==> config.mk <==
export PLATFORM = asap7
export DESIGN_NAME = bug_ctl
export DESIGN_NICKNAME = d
export VERILOG_FILES = /design/src/rtl/bug_pkg.sv /design/src/rtl/bug_axis_step.sv /design/src/rtl/bug_ctl.sv
export SDC_FILE = /design/constraint.sdc
export NUM_CORES = 1
export LEC_CHECK = 0
export ABC_AREA = 1
export BUFFER_PORTS_ARGS = -buffer_cell BUFx2_ASAP7_75t_R
export CAP_MARGIN = 10
export CORE_MARGIN = 1.5
export CORE_UTILIZATION = 39
export CORNER = WC
export DETAILED_ROUTE_END_ITERATION = 12
export RECOVER_POWER = 50
export SYNTH_ARGS = -nofsm -noshare
export SYNTH_HDL_FRONTEND = slang
export SYNTH_SLANG_ARGS = --single-unit
==> constraint.sdc <==
# times in ps, capacitances in fF
create_clock -name pclk -period 677 [get_ports pclk]
set_clock_uncertainty 10 [all_clocks]
set_input_delay 135.4 -clock pclk [delete_from_list [all_inputs] [get_ports pclk]]
set_output_delay 135.4 -clock pclk [all_outputs]
set_load 3 [all_outputs]
==> src/rtl/bug_pkg.sv <==
// bug_pkg: shared types and constants for the bug game controller.
//   - bug_state_e : controller state encoding (MOVE / HIT / RESPAWN)
//   - default screen/bug geometry, reset position, LFSR seed and taps
//   - center_pos() : top-left coordinate that centres a box on an axis
//   - lfsr_next()  : one step of the 16-bit Fibonacci LFSR
package bug_pkg;

    typedef enum logic [1:0] {
        MOVE    = 2'd0,
        HIT     = 2'd1,
        RESPAWN = 2'd2
    } bug_state_e;

    localparam int POS_W     = 12;

    localparam int H_RES_DEF = 800;
    localparam int V_RES_DEF = 600;
    localparam int BUG_W_DEF = 64;
    localparam int BUG_H_DEF = 64;

    localparam logic [15:0] LFSR_SEED = 16'hACE1;
    // Taps 16,14,13,11 (1-based) -> bits 15,13,12,10.
    localparam logic [15:0] LFSR_TAPS = 16'hB400;

    function automatic logic [POS_W-1:0] center_pos(input int res, input int w);
        return POS_W'(res / 2 - w / 2);
    endfunction

    function automatic logic [15:0] lfsr_next(input logic [15:0] q);
        return {q[14:0], ^(q & LFSR_TAPS)};
    endfunction

    localparam logic [POS_W-1:0] X_RST_DEF = center_pos(H_RES_DEF, BUG_W_DEF);
    localparam logic [POS_W-1:0] Y_RST_DEF = center_pos(V_RES_DEF, BUG_H_DEF);

endpackage

==> src/rtl/bug_axis_step.sv <==
// bug_axis_step: combinational next position / direction for one axis.
// Ports:
//   p_i     current top-left coordinate
//   dir_i   1 = moving towards limit_i, 0 = moving towards 0
//   limit_i largest legal coordinate on this axis
//   step_i  pixels moved per frame
//   p_o     next coordinate (clamped to [0, limit_i])
//   dir_o   next direction (flips when an edge is reached)
module bug_axis_step
    import bug_pkg::*;
(
    input  logic [POS_W-1:0] p_i,
    input  logic             dir_i,
    input  logic [POS_W-1:0] limit_i,
    input  logic [POS_W-1:0] step_i,
    output logic [POS_W-1:0] p_o,
    output logic             dir_o
);

    always_comb begin
        p_o   = p_i;
        dir_o = dir_i;
        if (dir_i) begin
            // Extra bit keeps the sum from wrapping near the top of the range.
            if (({1'b0, p_i} + {1'b0, step_i}) >= {1'b0, limit_i}) begin
                p_o   = limit_i;
                dir_o = 1'b0;
            end else begin
                p_o = p_i + step_i;
            end
        end else begin
            if (p_i <= step_i) begin
                p_o   = '0;
                dir_o = 1'b1;
            end else begin
                p_o = p_i - step_i;
            end
        end
    end

endmodule

==> src/rtl/bug_ctl.sv <==
// bug_ctl: moves the bug sprite once per frame, bounces it off the screen
// edges, scores mouse-click hits and respawns the bug at an LFSR position.
// Ports (pclk domain, all outputs registered):
//   pclk, reset         clock, async active-high reset
//   vblnk_in            vertical blank; its rising edge is the frame tick
//   mouse_left          left button level
//   xpos_mouse/ypos_mouse  mouse position
//   x_bugpos/y_bugpos   bug top-left position
//   bug_visible         draw enable
//   score               saturating hit count
//   hit_pulse           one-cycle strobe per hit
//
// state   | meaning
// MOVE    | bug moves on each tick, clicks are hit-tested
// HIT     | bug frozen and blinking for HIT_FRAMES ticks, clicks ignored
// RESPAWN | one cycle: load random position/direction, then MOVE
module bug_ctl
    import bug_pkg::*;
#(
    parameter int H_RES      = H_RES_DEF,
    parameter int V_RES      = V_RES_DEF,
    parameter int BUG_W      = BUG_W_DEF,
    parameter int BUG_H      = BUG_H_DEF,
    parameter int STEP       = 2,
    parameter int HIT_FRAMES = 30,
    parameter int SCORE_W    = 8
) (
    input  logic               pclk,
    input  logic               reset,
    input  logic               vblnk_in,
    input  logic               mouse_left,
    input  logic [11:0]        xpos_mouse,
    input  logic [11:0]        ypos_mouse,
    output logic [11:0]        x_bugpos,
    output logic [11:0]        y_bugpos,
    output logic               bug_visible,
    output logic [SCORE_W-1:0] score,
    output logic               hit_pulse
);

    localparam logic [POS_W-1:0] X_LIM  = POS_W'(H_RES - BUG_W);
    localparam logic [POS_W-1:0] Y_LIM  = POS_W'(V_RES - BUG_H);
    localparam logic [POS_W-1:0] X_RST  = center_pos(H_RES, BUG_W);
    localparam logic [POS_W-1:0] Y_RST  = center_pos(V_RES, BUG_H);
    localparam logic [POS_W-1:0] STEP_P = POS_W'(STEP);
    // At least 3 bits so the blink bit always exists.
    localparam int FC_W = ($clog2(HIT_FRAMES) < 3) ? 3 : $clog2(HIT_FRAMES);
    localparam logic [FC_W-1:0]    FRM_LAST  = FC_W'(HIT_FRAMES - 1);
    localparam logic [SCORE_W-1:0] SCORE_MAX = {SCORE_W{1'b1}};
    localparam logic [SCORE_W-1:0] SCORE_ONE = {{(SCORE_W-1){1'b0}}, 1'b1};

    bug_state_e        state_q, state_d;
    logic [POS_W-1:0]  x_q, x_d, y_q, y_d;
    logic              dx_q, dx_d, dy_q, dy_d;
    logic [SCORE_W-1:0] score_q, score_d;
    logic              vis_q, vis_d;
    logic              hit_q, hit_d;
    logic [FC_W-1:0]   fcnt_q, fcnt_d;
    logic [15:0]       lfsr_q, lfsr_d;
    logic              vblnk_q, mouse_left_q;

    logic              tick, click, in_box;
    logic [POS_W-1:0]  x_nxt, y_nxt;
    logic              dx_nxt, dy_nxt;
    logic [POS_W-1:0]  rx_raw, ry_raw, rx, ry;
    logic [POS_W:0]    x_end, y_end;

    bug_axis_step u_step_x (
        .p_i     (x_q),
        .dir_i   (dx_q),
        .limit_i (X_LIM),
        .step_i  (STEP_P),
        .p_o     (x_nxt),
        .dir_o   (dx_nxt)
    );

    bug_axis_step u_step_y (
        .p_i     (y_q),
        .dir_i   (dy_q),
        .limit_i (Y_LIM),
        .step_i  (STEP_P),
        .p_o     (y_nxt),
        .dir_o   (dy_nxt)
    );

    assign tick  = vblnk_in & ~vblnk_q;
    assign click = mouse_left & ~mouse_left_q;

    // Box end computed one bit wider; with legal geometry it never wraps.
    assign x_end  = {1'b0, x_q} + (POS_W+1)'(BUG_W);
    assign y_end  = {1'b0, y_q} + (POS_W+1)'(BUG_H);
    assign in_box = (xpos_mouse >= x_q) && ({1'b0, xpos_mouse} < x_end) &&
                    (ypos_mouse >= y_q) && ({1'b0, ypos_mouse} < y_end);

    // Fold the raw 10-bit LFSR fields back into the legal range.
    assign rx_raw = {2'b00, lfsr_q[9:0]};
    assign ry_raw = {2'b00, lfsr_q[15:6]};
    assign rx     = (rx_raw > X_LIM) ? rx_raw - X_LIM : rx_raw;
    assign ry     = (ry_raw > Y_LIM) ? ry_raw - Y_LIM : ry_raw;

    always_comb begin
        state_d = state_q;
        x_d     = x_q;
        y_d     = y_q;
        dx_d    = dx_q;
        dy_d    = dy_q;
        score_d = score_q;
        vis_d   = vis_q;
        hit_d   = 1'b0;
        fcnt_d  = fcnt_q;
        lfsr_d  = lfsr_next(lfsr_q);
        case (state_q)
            MOVE: begin
                vis_d = 1'b1;
                // A hit takes priority over a same-cycle move.
                if (click && in_box) begin
                    hit_d   = 1'b1;
                    score_d = (score_q == SCORE_MAX) ? score_q : score_q + SCORE_ONE;
                    fcnt_d  = '0;
                    state_d = HIT;
                end else if (tick) begin
                    x_d  = x_nxt;
                    y_d  = y_nxt;
                    dx_d = dx_nxt;
                    dy_d = dy_nxt;
                end
            end
            HIT: begin
                if (tick) begin
                    if (fcnt_q == FRM_LAST) begin
                        state_d = RESPAWN;
                    end else begin
                        fcnt_d = fcnt_q + 1'b1;
                    end
                end
                vis_d = ~fcnt_d[2];
            end
            RESPAWN: begin
                x_d     = rx;
                y_d     = ry;
                dx_d    = lfsr_q[0];
                dy_d    = lfsr_q[1];
                vis_d   = 1'b1;
                state_d = MOVE;
            end
            default: state_d = MOVE;
        endcase
    end

    always_ff @(posedge pclk or posedge reset) begin
        if (reset) begin
            state_q      <= MOVE;
            x_q          <= X_RST;
            y_q          <= Y_RST;
            dx_q         <= 1'b1;
            dy_q         <= 1'b1;
            score_q      <= '0;
            vis_q        <= 1'b1;
            hit_q        <= 1'b0;
            fcnt_q       <= '0;
            lfsr_q       <= LFSR_SEED;
            vblnk_q      <= 1'b0;
            mouse_left_q <= 1'b0;
        end else begin
            state_q      <= state_d;
            x_q          <= x_d;
            y_q          <= y_d;
            dx_q         <= dx_d;
            dy_q         <= dy_d;
            score_q      <= score_d;
            vis_q        <= vis_d;
            hit_q        <= hit_d;
            fcnt_q       <= fcnt_d;
            lfsr_q       <= lfsr_d;
            vblnk_q      <= vblnk_in;
            mouse_left_q <= mouse_left;
        end
    end

    assign x_bugpos    = x_q;
    assign y_bugpos    = y_q;
    assign bug_visible = vis_q;
    assign score       = score_q;
    assign hit_pulse   = hit_q;

endmodule

[Yosys cells after proc, flatten, opt, wreduce, memory -nomap -nowiden]
Cells that the tools add are included.
Storage, ports and cells
  flip-flop bits (word level): 61
  input port bits: 28
  output and inout port bits: 34
  logic and storage cells: 104
Operators by class
  $add $sub $neg: 12
  magnitude comparators: 10
  equality and inequality tests: 10
  muxes and demuxes: 38
  bitwise gates (word level): 6
  reduce and logical (&&, ||, !) cells: 15
Operator list (number)
  2-to-1 mux 12 bit: 12
  case mux 12 bit (2 select lines): 2
  adder 12 x 2 -> 13 bit (second input constant): 2
  adder 12 x 7 -> 13 bit (second input constant): 2
  greater-or-equal comparator 13 x 10 -> 1 bit (second input constant): 2
  less-than comparator 12 x 13 -> 1 bit: 2
  adder 12 x 2 -> 12 bit (second input constant): 2
  greater-or-equal comparator 12 bit: 2
  less-or-equal comparator 12 x 2 -> 1 bit (second input constant): 2
  subtractor 12 x 2 -> 12 bit (second input constant): 2
  subtractor 10 x 10 -> 11 bit (second input constant): 2
  > comparator 10 bit (second input constant): 2
  2-to-1 mux 5 bit: 4
  XOR reduction 16 bit: 1
  2-to-1 mux 1 bit: 12
  != test 2 bit (second input constant): 6
  case mux 5 bit (2 select lines): 1
  AND reduction 3 bit: 3
  adder 8 x 1 -> 8 bit (second input constant): 1
  == test 8 bit (second input constant): 1
  2-to-1 mux 2 bit: 3
  case mux 1 bit (2 select lines): 3
  nonzero test 2 bit: 3
  adder 5 x 1 -> 5 bit (second input constant): 1
  11 further kinds: 18

[Longest topological paths before layout]
Gate-level depths: netlist of run 1.
  word-level depth: 8
  mapped depth: 17
  depth with buffers taken out: 15

[Cells and area by module]
Synthesis of run 1 repeated with hierarchy kept, for this count alone.
Second synthesis, totals
  cell total of the unflattened synthesis: 1287
  area, all modules: 151.632 um^2
By module, submodules not included
  bug_ctl: instances 1, cells each 613, area an instance 82.581 um^2, seq. area each 23.124 um^2
  bug_axis_step: instances 2, cells each 337, area an instance 34.525 um^2, seq. area each 0.000 um^2

[Worst setup path after synthesis of run 1]
Ideal clock, no wire load.
  path type: input to register
  start point: input xpos_mouse[10]
  end point: register dx_q
  setup time: 36.9 ps
  arrival time: 549.8 ps
  required time: 630.1 ps
  setup slack: 80.4 ps
  stages: 16
  buffers on the path: 3
  cell sequence: BUFx4f INVx2 AOI21x1 NAND2x1 NOR2x1 NAND2x1 INVx1 NAND2x1 NAND2x1 NAND2x2 NOR2x2 NAND2x1 OAI21x1 BUFx6f BUFx6f OAI21x1
Between the ends
  cells in the longest elaborated chain, start to end: 7
  elaborated cells on any way between the ends: 8
  those cells by class: order compare: 2; eq/ne: 1; reduce/logical: 5
RTL lines
  start: declaration: line bug_ctl.sv:32  | input logic [11:0] xpos_mouse,
  less-than comparator 12 x 13 -> 1 bit / greater-or-equal comparator 12 bit (equally long branches): line bug_ctl.sv:92  | assign in_box = (xpos_mouse >= x_q) && ({1'b0, xpos_mouse} < x_end) &&
  logical AND 1 bit (*) (2 in a row): line bug_ctl.sv:92
  logical AND 1 bit (*): line bug_ctl.sv:93  | (ypos_mouse >= y_q) && ({1'b0, ypos_mouse} < y_end);
  logical AND 1 bit (*): line bug_ctl.sv:116  | if (click && in_box) begin
  != test 2 bit (no source line) (*)
  AND reduction 3 bit (no source line) (*)
  end signal: assignment: line bug_ctl.sv:155  | dx_q <= 1'b1;
  end signal: assignment: line bug_ctl.sv:168  | dx_q <= dx_d;
  end: declaration: line bug_ctl.sv:54  | logic dx_q, dx_d, dy_q, dy_d;
Mark *: on every way between the ends. The rest lies on a longest branch, timed or not.
A chain may end at the register's enable or synchronous reset.

[Worst setup path after layout of run 1]
  start point: register y_q[6], in the netlist y_bugpos[6]
  end point: register x_q[0], in the netlist x_bugpos[0]
Between the ends
  cells in the longest elaborated chain, start to end: 6
  elaborated cells on any way between the ends: 8
  those cells by class: add/sub: 1; order compare: 2; eq/ne: 1; reduce/logical: 4
RTL lines
  start: declaration: line bug_ctl.sv:53  | logic [POS_W-1:0] x_q, x_d, y_q, y_d;
  start signal: assignment: line bug_ctl.sv:167  | y_q <= y_d;
  adder 12 x 7 -> 13 bit / greater-or-equal comparator 12 bit (equally long branches): line bug_ctl.sv:91, bug_ctl.sv:93
  less-than comparator 12 x 13 -> 1 bit / logical AND 1 bit (equally long branches): line bug_ctl.sv:93, bug_ctl.sv:92
  logical AND 1 bit (*): line bug_ctl.sv:93
  logical AND 1 bit (*): line bug_ctl.sv:116
  != test 2 bit (no source line) (*)
  AND reduction 3 bit (no source line) (*)
  end signal: assignment: line bug_ctl.sv:153  | x_q <= X_RST;
  end signal: assignment: line bug_ctl.sv:166  | x_q <= x_d;
  end: declaration: line bug_ctl.sv:53
Marks and branches as above.

==> summary.txt, run 1 <==
Power
  • Power Total: 0.441 mW
  • Leak: 1160 nW
  • Sequential Power Share: between 20% and 30%
  • Cell area power density: around 4300 nW/um^2
  • Switch share: 48.6%
  • Combinational share of power: 63.4%
  • Max IR drop VDD: 1.20 mV
  • Clock power share: 14.3%
  • Switch Pwr: 0.214 mW
  • Int Power: 0.225 mW

Timing
  • Slew Limit Headroom: -108%
  • Final worst slack: 37.9 ps
  • RSZ-0062 raised after global routing: false
  • Final worst path period need: around 640 ps
  • Setup TNS: 0 ps
  • Worst Tran Pin Value: approximately 660 ps
  • Maximum clock frequency: 1560 MHz
  • Period utilisation layout: 94.4%
  • Final setup violation count: 0
  • Hold slack final: about 29 ps
  • Final Hold Fails: 0
  • Slew Limit Fails: 44

Drt
  • Final ANT Viol Nets: 0
  • WL per Instance: 1.82 um
  • Via count normalized by instance count: 6.40
  • Drt pass-1 iters: 3
  • Post-Route WL: roughly 1800 um
  • DRC viols: 0
  • Initial DRC Count: 81
  • Via count: 6403

Logic synthesis
  • Synth async-reset ratio: 100%
  • Syn Inst Count: 751
  • Post-synth top flop: DFFASRHQNx1
  • Yosys warning total: 1
  • Synthesized flop and latch total: 61
  • Largest cells by area after synthesis: DFFASRHQNx1, NAND2x1, OAI21x1
  • Area fraction of the dominant cell type after synthesis: between 20% and 30%
  • Syn avg cell area: 0.121 sq um
  • Area leader, netlist: DFFASRHQNx1
  • Sequential share of the synthesized area: 25.5%
  • Synth Cell Area: between 90 and 100 sq um
  • Post-synthesis cell type count: 40

Floorplan
  • Chip height: between 15 and 20 um
  • DIE AREA: roughly 330 sq um
  • # rows: 55
  • Io pins: 62
  • Core region area: 225 sq um
  • Die W: between 15 and 20 um
  • Initial Util: 40.2%

GRT
  • GRT Total Usage: 6.79%
  • Pin count of the biggest net entering global routing: 44
  • GR Overflow Total: 0
  • Global-route wire length before repair: 2900 um
  • Vias in the first global route: 5914

Clocking
  • Clock-pin slew on the worst setup and hold paths: approximately 38 ps
  • Num CTS Buffers: 9
  • TritonCTS clock tree: done
  • Root Buffer: BUFx4
  • CTS resizes: 0
  • Clock Sinks: 61
  • # hold bufs at CTS: 0
  • Setup Fix Bufs, Post-CTS: 0
  • Clk buf depth: 2
  • Later-pin clock latency in the skew report: 93 ps
  • H-tree lvl count: 3

Critical path
  • Buf+Inv Stages, Crit Path: 2
  • Worst Path Max Fanout: 11
  • Most frequent CP cell: NAND2x1
  • Required @ worst endpoint: 732 ps
  • Top delay family on crit path: simple AND/OR/NAND/NOR gates
  • Crit Path Class: reg -> reg
  • Slowest CP cell: DFFASRHQNx1
  • WP data arrival: 694 ps
  • CP max stage delay: 123 ps
  • CP Capture Type: register
  • Crit-path cells: NOR2x2 -> NAND3x2 -> NOR2x1 -> NOR3x1 -> NOR2x1 -> AOI21x1 -> NAND2x1 -> NOR2x2 -> NAND2x1 -> OAI21x1 -> BUFx6f -> BUFx6f -> OAI21x1 -> NAND2x1
  • Startpoint Class: register

Final layout
  • # nets final: slightly above 900
  • Layout overhead on the synthesized area: 12.8%
  • Most common cell after layout, fill and taps aside: INVx1
  • Share of cells above drive strength 1: 28.3%
  • Most frequent cells in the layout: INVx1, NAND2x1, BUFx2, NOR2x1, OAI21x1
  • Fin cells: ~1000
  • Antenna cell count: 0
  • Utilization after layout: a little under half
  • Design area: 102 sq um

Worst hold path
  • Worst Hold Class: in -> reg

Outcome
  • Failing checks: max-slew violations
  • Status: finished, violations left

Place
  • Pre-CTS setup slack: just over 30 ps
  • DP HPWL: 1520 um
  • PortBufs: 61
  • Placed cell area: 100 sq um
  • Placed cells: approximately 990
  • GP Congestion: 0.555

Flow run
  • Maxcap violations: 0
==> state kept, by name, indices dropped and copies added, names as in the netlist <==
register / flops
lfsr_q: 16
dy_q: 1
mouse_left_q: 1
vblnk_q: 1
hit_pulse: 1
x_bugpos: 12
state_q: 2
score: 8
y_bugpos: 12
bug_visible: 1
dx_q: 1
fcnt_q: 5
==> logic make-up after synthesis <==
group / count (synthesis) / share of synthesized area (%)
AND/OR/NAND/NOR: 300 / 33.4
buffers and inverters: 155 / 9.79
XOR/XNOR: 40 / 7.10
other: 1 / 0.0483
flip-flops: 61 / 25.5
adder cells (fa/ha/maj): 4 / 0.580
AO/OA/AOI/OAI: 190 / 23.5
==> power groups by stage <==
stage | combinational, mW | clock [mW] | sequential, mW
5_1_grt | 0.295 | 0.0673 | 0.0993
2_1_floorplan | 0.252 | 0 | 0.0922
3_3_place_gp | 0.281 | 0 | 0.0999
4_1_cts | 0.282 | 0.0645 | 0.0980
6_report | 0.279 | 0.0631 | 0.0980
3_5_place_dp | 0.281 | 0 | 0.100
==> Yosys cell counts (4+ instances only) <==
cell type and count:
XOR2x2 36, DFFASRHQNx1 61, INVx1 114, BUFx6f 6, AOI22x1 7, AOI21x1 43
OAI21x1 70, BUFx3 7, OA21x2 27, NAND3x1 21, BUFx2 9, AND2x2 35
INVx2 10, NOR2x2 4, NAND2x2 13, NOR2x1 77, AO21x1 33, AND4x1 4
OR3x1 13, AND3x1 16, MAJx2 4, NOR3x1 8, NAND2x1 100
==> layer usage <==
layer	wire [um]	vias to the layer above	GRT usage, %
M7	0	-	0
M6	0	0	0
M5	55	0	1.86
M4	114	52	1.31
M3	874	246	13.3
M2	774	3512	16.6
M1	-	2593	-
==> worst paths after layout <==
check                                        start                 endpoint  slack [ps]  cells after the start
hold / removal                            vblnk_in        vblnk_q$_DFF_PP0_          29                      1
min in group asynchronous                    reset    fcnt_q[3]$_DFFE_PP0P_         203                      2
setup reg to reg           y_bugpos[6]$_DFFE_PP0P_  x_bugpos[0]$_DFFE_PP0P_          38                     14
max in group asynchronous                    reset  y_bugpos[5]$_DFFE_PP0P_         177                      3
hold reg to reg                lfsr_q[5]$_DFF_PP1_      lfsr_q[6]$_DFF_PP1_          70                      1
setup / recovery           y_bugpos[6]$_DFFE_PP0P_  x_bugpos[0]$_DFFE_PP0P_          38                     14
==> layout make-up <==
type / count / area [sq um]
Clock buffer: 10 / 1.12
Clock inverter: 6 / 0.554
Fill cell: 1275 / 123
Inverter: 129 / 5.96
Multi-Input combinational cell: 534 / 58.5
Sequential cell: 61 / 23.1
Tap cell: 110 / 3.21
Tie cell: 61 / 2.67
Timing Repair Buffer: 90 / 6.94
No activity file was read; power rests on OpenSTA's default activity.
==> inputs of run 2 (changes only) <==
Settings changed: RECOVER_POWER 50 to 100.
==> run 2 against run 1 <==
Effect of this change:
- the flow still finishes with violations (max-slew violations)
- routed wire length is the same
- non-clock buffer count unchanged
- highest routed layer unchanged
- utilization decreased by 0.19 points
- critical endpoint unchanged
- sequential share of layout area rose by 0.094 points
- sequential power shrank 0.4%
- die area unchanged
- combinational power about the same
- setup slack got worse by 5.7 ps
==> summary.txt, run 2 (synthesized netlist as in run 1, its figures left out) <==
Critical path
  • Worst reg2reg path depth: 16 (+2)
  • Reg-to-Reg End: x_bugpos[0]$_DFFE_PP0P_
  • Crit Path Class: reg -> reg
  • CP Capture Type: register
  • WP data arrival: 699 ps (+5 ps)
  • R2r setup slk: 32 ps (-6 ps)
  • Startpoint Class: register
  • Required @ worst endpoint: 731 ps (about the same)
  • Reg2Reg Launch Point: x_bugpos[7]$_DFFE_PP0P_
  • Worst Path Max Fanout: 11 (unchanged)

Final layout
  • Most common cell after layout, fill and taps aside: INVx1
  • Largest reg by FF count: lfsr_q
  • # nets final: 914 (unchanged)
  • Most frequent cells in the layout: INVx1, NAND2x1, BUFx2, NOR2x1, OAI21x1
  • Share of cells above drive strength 1: 27.0% (-1.2 points)
  • Antenna cell count: 0 (unchanged)
  • Fin cells: 1001 (unchanged)
  • Utilization after layout: 45.1% (-0.19 points)
  • Layout overhead on the synthesized area: 12.3%
  • Fillers: 1280 (+0.39%)
  • Design area: 102 sq um (-0.41%)
  • Max reg flops: 16 (unchanged)

Drt
  • Via count normalized by instance count: 6.41 (+0.16%)
  • Routed length on M3: 877 um (+0.34%)
  • Via count: 6413 (+0.16%)
  • Post-Route WL: 1820 um (unchanged)
  • DRT M2 WL: 771 um (-0.39%)
  • WL per Instance: 1.82 um (unchanged)
  • Final ANT Viol Nets: 0 (unchanged)
  • DRC viols: 0 (unchanged)
  • Initial DRC Count: 106 (+31%)
  • Drt pass-1 iters: 3 (unchanged)
  • Routed M4 length: 115 um (+0.88%)

Place
  • PortBufs: 61 (unchanged)
  • GP Congestion: 0.555 (unchanged)
  • DP HPWL: 1520 um (unchanged)
  • Pre-CTS setup slack: 30.7 ps (unchanged)
  • Placed cells: 985 (unchanged)
  • Placed cell area: 100 sq um (unchanged)

GRT
  • GRT Total Usage: 6.79% (unchanged)
  • Global-route wire length before repair: 2900 um (unchanged)
  • GR Overflow Total: 0 (unchanged)
  • Pin count of the biggest net entering global routing: 44 (unchanged)
  • Vias in the first global route: 5914 (unchanged)

Clocking
  • Clock Sinks: 61 (unchanged)
  • Root Buffer: BUFx4
  • H-tree lvl count: 3 (unchanged)
  • Clock-pin slew on the worst setup and hold paths: 37 ps (about the same)
  • Later-pin clock latency in the skew report: 93 ps (about the same)
  • Num CTS Buffers: 9 (unchanged)
  • CTS resizes: 0 (unchanged)
  • # hold bufs at CTS: 0 (unchanged)
  • Setup Fix Bufs, Post-CTS: 0 (unchanged)
  • Clk buf depth: 2 (unchanged)
  • TritonCTS clock tree: done

Timing
  • Setup TNS: 0 ps (unchanged)
  • Slew Limit Fails: 44 (unchanged)
  • Final worst path period need: 645 ps (+5.67 ps)
  • Slew Limit Headroom: -108% (about the same)
  • Period utilisation layout: 95.2% (+0.84 points)
  • Worst Tran Pin Value: 664 ps (-0.302 ps)
  • Maximum clock frequency: 1550 MHz (-0.88%)
  • RSZ-0062 raised after global routing: false
  • Final setup violation count: 0 (unchanged)
  • Hold slack final: 28.8 ps (+0.258 ps)
  • Final Hold Fails: 0 (unchanged)
  • Final worst slack: 32.2 ps (-5.67 ps)

Floorplan
  • Io pins: 62 (unchanged)
  • Core region area: 225 sq um (unchanged)
  • Chip height: 18.2 um (unchanged)
  • # rows: 55 (unchanged)
  • DIE AREA: 333 sq um (unchanged)
  • Die W: 18.2 um (unchanged)
  • Initial Util: 40.2% (unchanged)

Worst hold path
  • Hold_sp: vblnk_in
  • Worst Hold End: vblnk_q$_DFF_PP0_
  • Hold depth: 1 (unchanged)
  • Worst Hold Class: in -> reg

Power
  • Max IR drop VDD: 1.19 mV (-1.0%)
  • Leak: 1140 nW (-1.2%)
  • Power Total: 0.438 mW (-0.60%)
  • Cell area power density: 4310 nW/um^2 (-0.19%)

Outcome
  • Failing checks: max-slew violations
  • Status: finished, violations left

Flow run
  • Maxcap violations: 0 (unchanged)
## run 2: cell type report
cell class                      instances  area [sq um]  area share, %
Inverter                              129          5.85           5.75
Timing Repair Buffer                   90          6.87           6.75
Tap cell                              110          3.21           3.16
Tie cell                               61          2.67           2.62
Clock inverter                          6         0.554          0.545
Multi-Input combinational cell        534          58.3           57.3
Sequential cell                        61          23.1           22.7
Clock buffer                           10          1.12           1.10
## run 2: metal layers
metal,track usage (%),vias up,part of all wire [%]
M6,0,0,0
M3,13.3,244,48
M7,0,-,0
M1,-,2593,-
M4,1.31,54,6.3
M5,1.86,0,3.0
M2,16.6,3522,42
## run 2: report_power, final
part / switching, mW / total, mW / leakage (nW) / internal (mW)
Combinational: 0.161 / 0.277 / 974 / 0.115
Sequential: 0.0159 / 0.0976 / 141 / 0.0816
Clock: 0.0356 / 0.0631 / 28.3 / 0.0275
Total: 0.213 / 0.438 / 1140 / 0.224
## run 2: how the worst max path moves through the flow
| stage | start | end | slack (ps) | cells after the start |
|---|---|---|---|---|
| finish | x_bugpos[7]$_DFFE_PP0P_ | x_bugpos[0]$_DFFE_PP0P_ | 32 | 16 |
| global route | x_bugpos[6]$_DFFE_PP1P_ | x_bugpos[8]$_DFFE_PP1P_ | 3 | 15 |
| CTS | y_bugpos[6]$_DFFE_PP0P_ | x_bugpos[0]$_DFFE_PP0P_ | 39 | 14 |
| detailed placement | xpos_mouse[9] | x_bugpos[0]$_DFFE_PP0P_ | 31 | 17 |
| global placement | xpos_mouse[9] | x_bugpos[0]$_DFFE_PP0P_ | 36 | 17 |
| floorplan | xpos_mouse[10] | dx_q$_DFFE_PP1P_ | 80 | 16 |
## run 2: worst max-delay path, stage by stage (launching register included)
cell and delay (ps):
DFFASRHQNx1 89, BUFx2 59, NOR3x2 44, AOI21x1 39, INVx2 34, NAND2x2 26, NAND2x1 35, INVx1 23
OAI21x1 28, NAND2x2 20, NOR2x2 25, NAND2x1 19, OAI21x1 30, BUFx6f 49, BUFx6f 40, OAI21x1 17
NAND2x1 19
==> inputs of run 3 (changes only) <==
==> constraint.sdc (replaced) <==
# times in ps, capacitances in fF
create_clock -name pclk -period 677 [get_ports pclk]
set_clock_uncertainty 10 [all_clocks]
set_input_delay 33.85 -clock pclk [delete_from_list [all_inputs] [get_ports pclk]]
set_output_delay 33.85 -clock pclk [all_outputs]
set_load 3 [all_outputs]
==> run 3 against run 2 <==
Effect of this change:
- the run still ends with max-slew violations unresolved
- hold slack worse by 20 ps
- critical path depth shrank 1
- via count increased by 0.72%
- die area is the same
- cell count increased by 0.50%
- sequential share of layout area shrank 0.15 points
- register-to-register slack gained 2 ps
- global-route usage up 0.076 points
- routed wire length increased by 0.33%
- cell area increased by 0.66%
- utilization rose by 0.30 points
- total power up 0.56%
==> summary.txt, run 3 (synthesized netlist as in run 1, its figures left out) <==
Clocking
  • Root Buffer: BUFx4
  • Clock Sinks: 61 (unchanged)
  • H-tree lvl count: 3 (unchanged)
  • CTS resizes: 0 (unchanged)
  • Later-pin clock latency in the skew report: 95 ps (about the same)
  • TritonCTS clock tree: done
  • Clock-pin slew on the worst setup and hold paths: 35 ps (-3 ps)
  • Clk buf depth: 2 (unchanged)
  • Num CTS Buffers: 9 (unchanged)

Final layout
  • Design area: 102 sq um (+0.66%)
  • Share of cells above drive strength 1: 27.9% (+0.85 points)
  • # nets final: 919 (+0.55%)
  • Antenna cell count: 0 (unchanged)
  • Largest reg by FF count: lfsr_q
  • Utilization after layout: 45.4% (+0.30 points)
  • Layout overhead on the synthesized area: 13.0%
  • Fillers: 1267 (-1.0%)
  • Most frequent cells in the layout: INVx1, NAND2x1, BUFx2, NOR2x1, OAI21x1
  • Most common cell after layout, fill and taps aside: INVx1
  • Fin cells: 1006 (+0.50%)
  • Max reg flops: 16 (unchanged)

Critical path
  • CP Capture Point: x_bugpos[8]$_DFFE_PP1P_
  • Crit-path cells: INVx4 -> AOI21x1 -> INVx2 -> NAND2x2 -> INVx1 -> AOI21x1 -> OAI21x1 -> NAND2x2 -> NOR2x2 -> NAND2x1 -> OAI21x1 -> BUFx6f -> INVx1 -> NAND2x1 -> NAND2x1
  • CP max stage delay: 135 ps (+46 ps)
  • Required @ worst endpoint: 731 ps (about the same)
  • CP startpoint: x_bugpos[9]$_DFFE_PP0P_
  • Reg-to-Reg End: x_bugpos[8]$_DFFE_PP1P_
  • Worst reg2reg path depth: 15 (-1)
  • Slowest CP cell: DFFASRHQNx1
  • Crit Path Class: reg -> reg
  • Most frequent CP cell: NAND2x1
  • WP data arrival: 698 ps (-2 ps)
  • Worst Path Max Fanout: 21 (+10)
  • Buf+Inv Stages, Crit Path: 5 (unchanged)
  • Top delay family on crit path: buffers and inverters
  • CP Capture Type: register
  • Reg2Reg Launch Point: x_bugpos[9]$_DFFE_PP0P_
  • CP Depth: 15 (-1)
  • Startpoint Class: register
  • R2r setup slk: 34 ps (+2 ps)

GRT
  • GR Overflow Total: 0 (unchanged)
  • Global-route wire length before repair: 2940 um (+1.3%)
  • GRT Total Usage: 6.87% (+0.076 points)
  • Pin count of the biggest net entering global routing: 42 (-4.5%)
  • Vias in the first global route: 5950 (+0.61%)

Place
  • Placed cell area: 99.7 sq um (-0.70%)
  • GP Congestion: 0.550 (-0.79%)
  • DP HPWL: 1500 um (-1.4%)
  • PortBufs: 61 (unchanged)
  • Placed cells: 978 (-0.71%)

Timing
  • Hold slack final: 8.31 ps (-20.5 ps)
  • Final Hold Fails: 0 (unchanged)
  • Final worst path period need: 643 ps (-1.62 ps)
  • Slew Limit Headroom: -96.1% (+11 points)
  • RSZ-0062 raised after global routing: true
  • Final setup violation count: 0 (unchanged)
  • Period utilisation layout: 95.0% (-0.24 points)
  • Slew Limit Fails: 42 (-4.5%)
  • Setup TNS: 0 ps (unchanged)
  • Maximum clock frequency: 1550 MHz (+0.25%)
  • Worst Tran Pin Value: 628 ps (-36.7 ps)

Drt
  • DRC viols: 0 (unchanged)
  • Drt pass-1 iters: 3 (unchanged)
  • Post-Route WL: 1830 um (+0.33%)
  • Via count normalized by instance count: 6.42 (+0.22%)
  • Initial DRC Count: 106 (unchanged)
  • WL per Instance: 1.81 um (-0.17%)
  • Via count: 6459 (+0.72%)
  • Final ANT Viol Nets: 0 (unchanged)

Floorplan
  • Initial Util: 40.2% (unchanged)
  • Chip height: 18.2 um (unchanged)
  • DIE AREA: 333 sq um (unchanged)
  • Core region area: 225 sq um (unchanged)
  • Io pins: 62 (unchanged)
  • Die W: 18.2 um (unchanged)
  • # rows: 55 (unchanged)

Flow run
  • Maxcap violations: 0 (unchanged)

Power
  • Cell area power density: 4300 nW/um^2 (-0.10%)
  • Leak: 1160 nW (+1.3%)
  • Max IR drop VDD: 1.19 mV (+0.62%)

Worst hold path
  • Worst Hold Class: in -> reg

Outcome
  • Failing checks: max-slew violations
  • Status: finished, violations left
-- run 3: changes by cell type in the layout (fill, tap and decap cells not counted) --
cell     change
INVx2        -1
NAND2x1      -4
BUFx3        -1
INVx3        +1
NAND2x2      +4
BUFx2        +5
BUFx6f       +1
-- run 3: metrics by stage --
step                setup slack, ps  power (mW)
floorplan                      88.0       0.344
global placement               31.1       0.378
detailed placement             24.9       0.379
CTS                            24.1       0.442
global route                 -0.604       0.462
finish                         33.8       0.440
-- run 3: layer usage --
metal,routed length (um),track usage [%]
M7,0,0
M6,0,0
M5,54,1.91
M4,97,1.41
M3,888,13.4
M2,784,16.8
-- run 3: where the power goes --
part | leakage [nW] | total, mW | switching [mW] | internal (mW)
Combinational | 989 | 0.280 | 0.162 | 0.117
Sequential | 141 | 0.0980 | 0.0163 | 0.0816
Clock | 28.3 | 0.0626 | 0.0351 | 0.0274
Total | 1160 | 0.440 | 0.214 | 0.226
-- run 3: worst min path at each step --
stage	to	start	slack [ps]	cells past startpoint
CTS	vblnk_q$_DFF_PP0_	vblnk_in	0.4	4
global route	mouse_left_q$_DFF_PP0_	mouse_left	2	4
finish	mouse_left_q$_DFF_PP0_	mouse_left	8	4
detailed placement	vblnk_q$_DFF_PP0_	vblnk_in	33	1
floorplan	mouse_left_q$_DFF_PP0_	mouse_left	5	0
global placement	vblnk_q$_DFF_PP0_	vblnk_in	32	1
-- run 3: area by class of cell --
cell class                      instances  area [sq um]  area share, %
Clock buffer                           10          1.12           1.10
Clock inverter                          6         0.554          0.541
Inverter                              129          5.86           5.73
Multi-Input combinational cell        534          58.5           57.2
Sequential cell                        61          23.1           22.6
Tap cell                              110          3.21           3.13
Tie cell                               61          2.67           2.61
Timing Repair Buffer                   95          7.29           7.12
-- run 3: tightest hold or removal path, cell delays in order --
cell and delay (ps):
BUFx2 23, BUFx2 26, BUFx2 27, BUFx2 28
-- run 3: repair_timing --
action	in CTS	in global routing
endpoints found under the setup margin	0	10
endpoints found under the hold margin	28	1
setup buffers	0	3
hold buffers	8	1
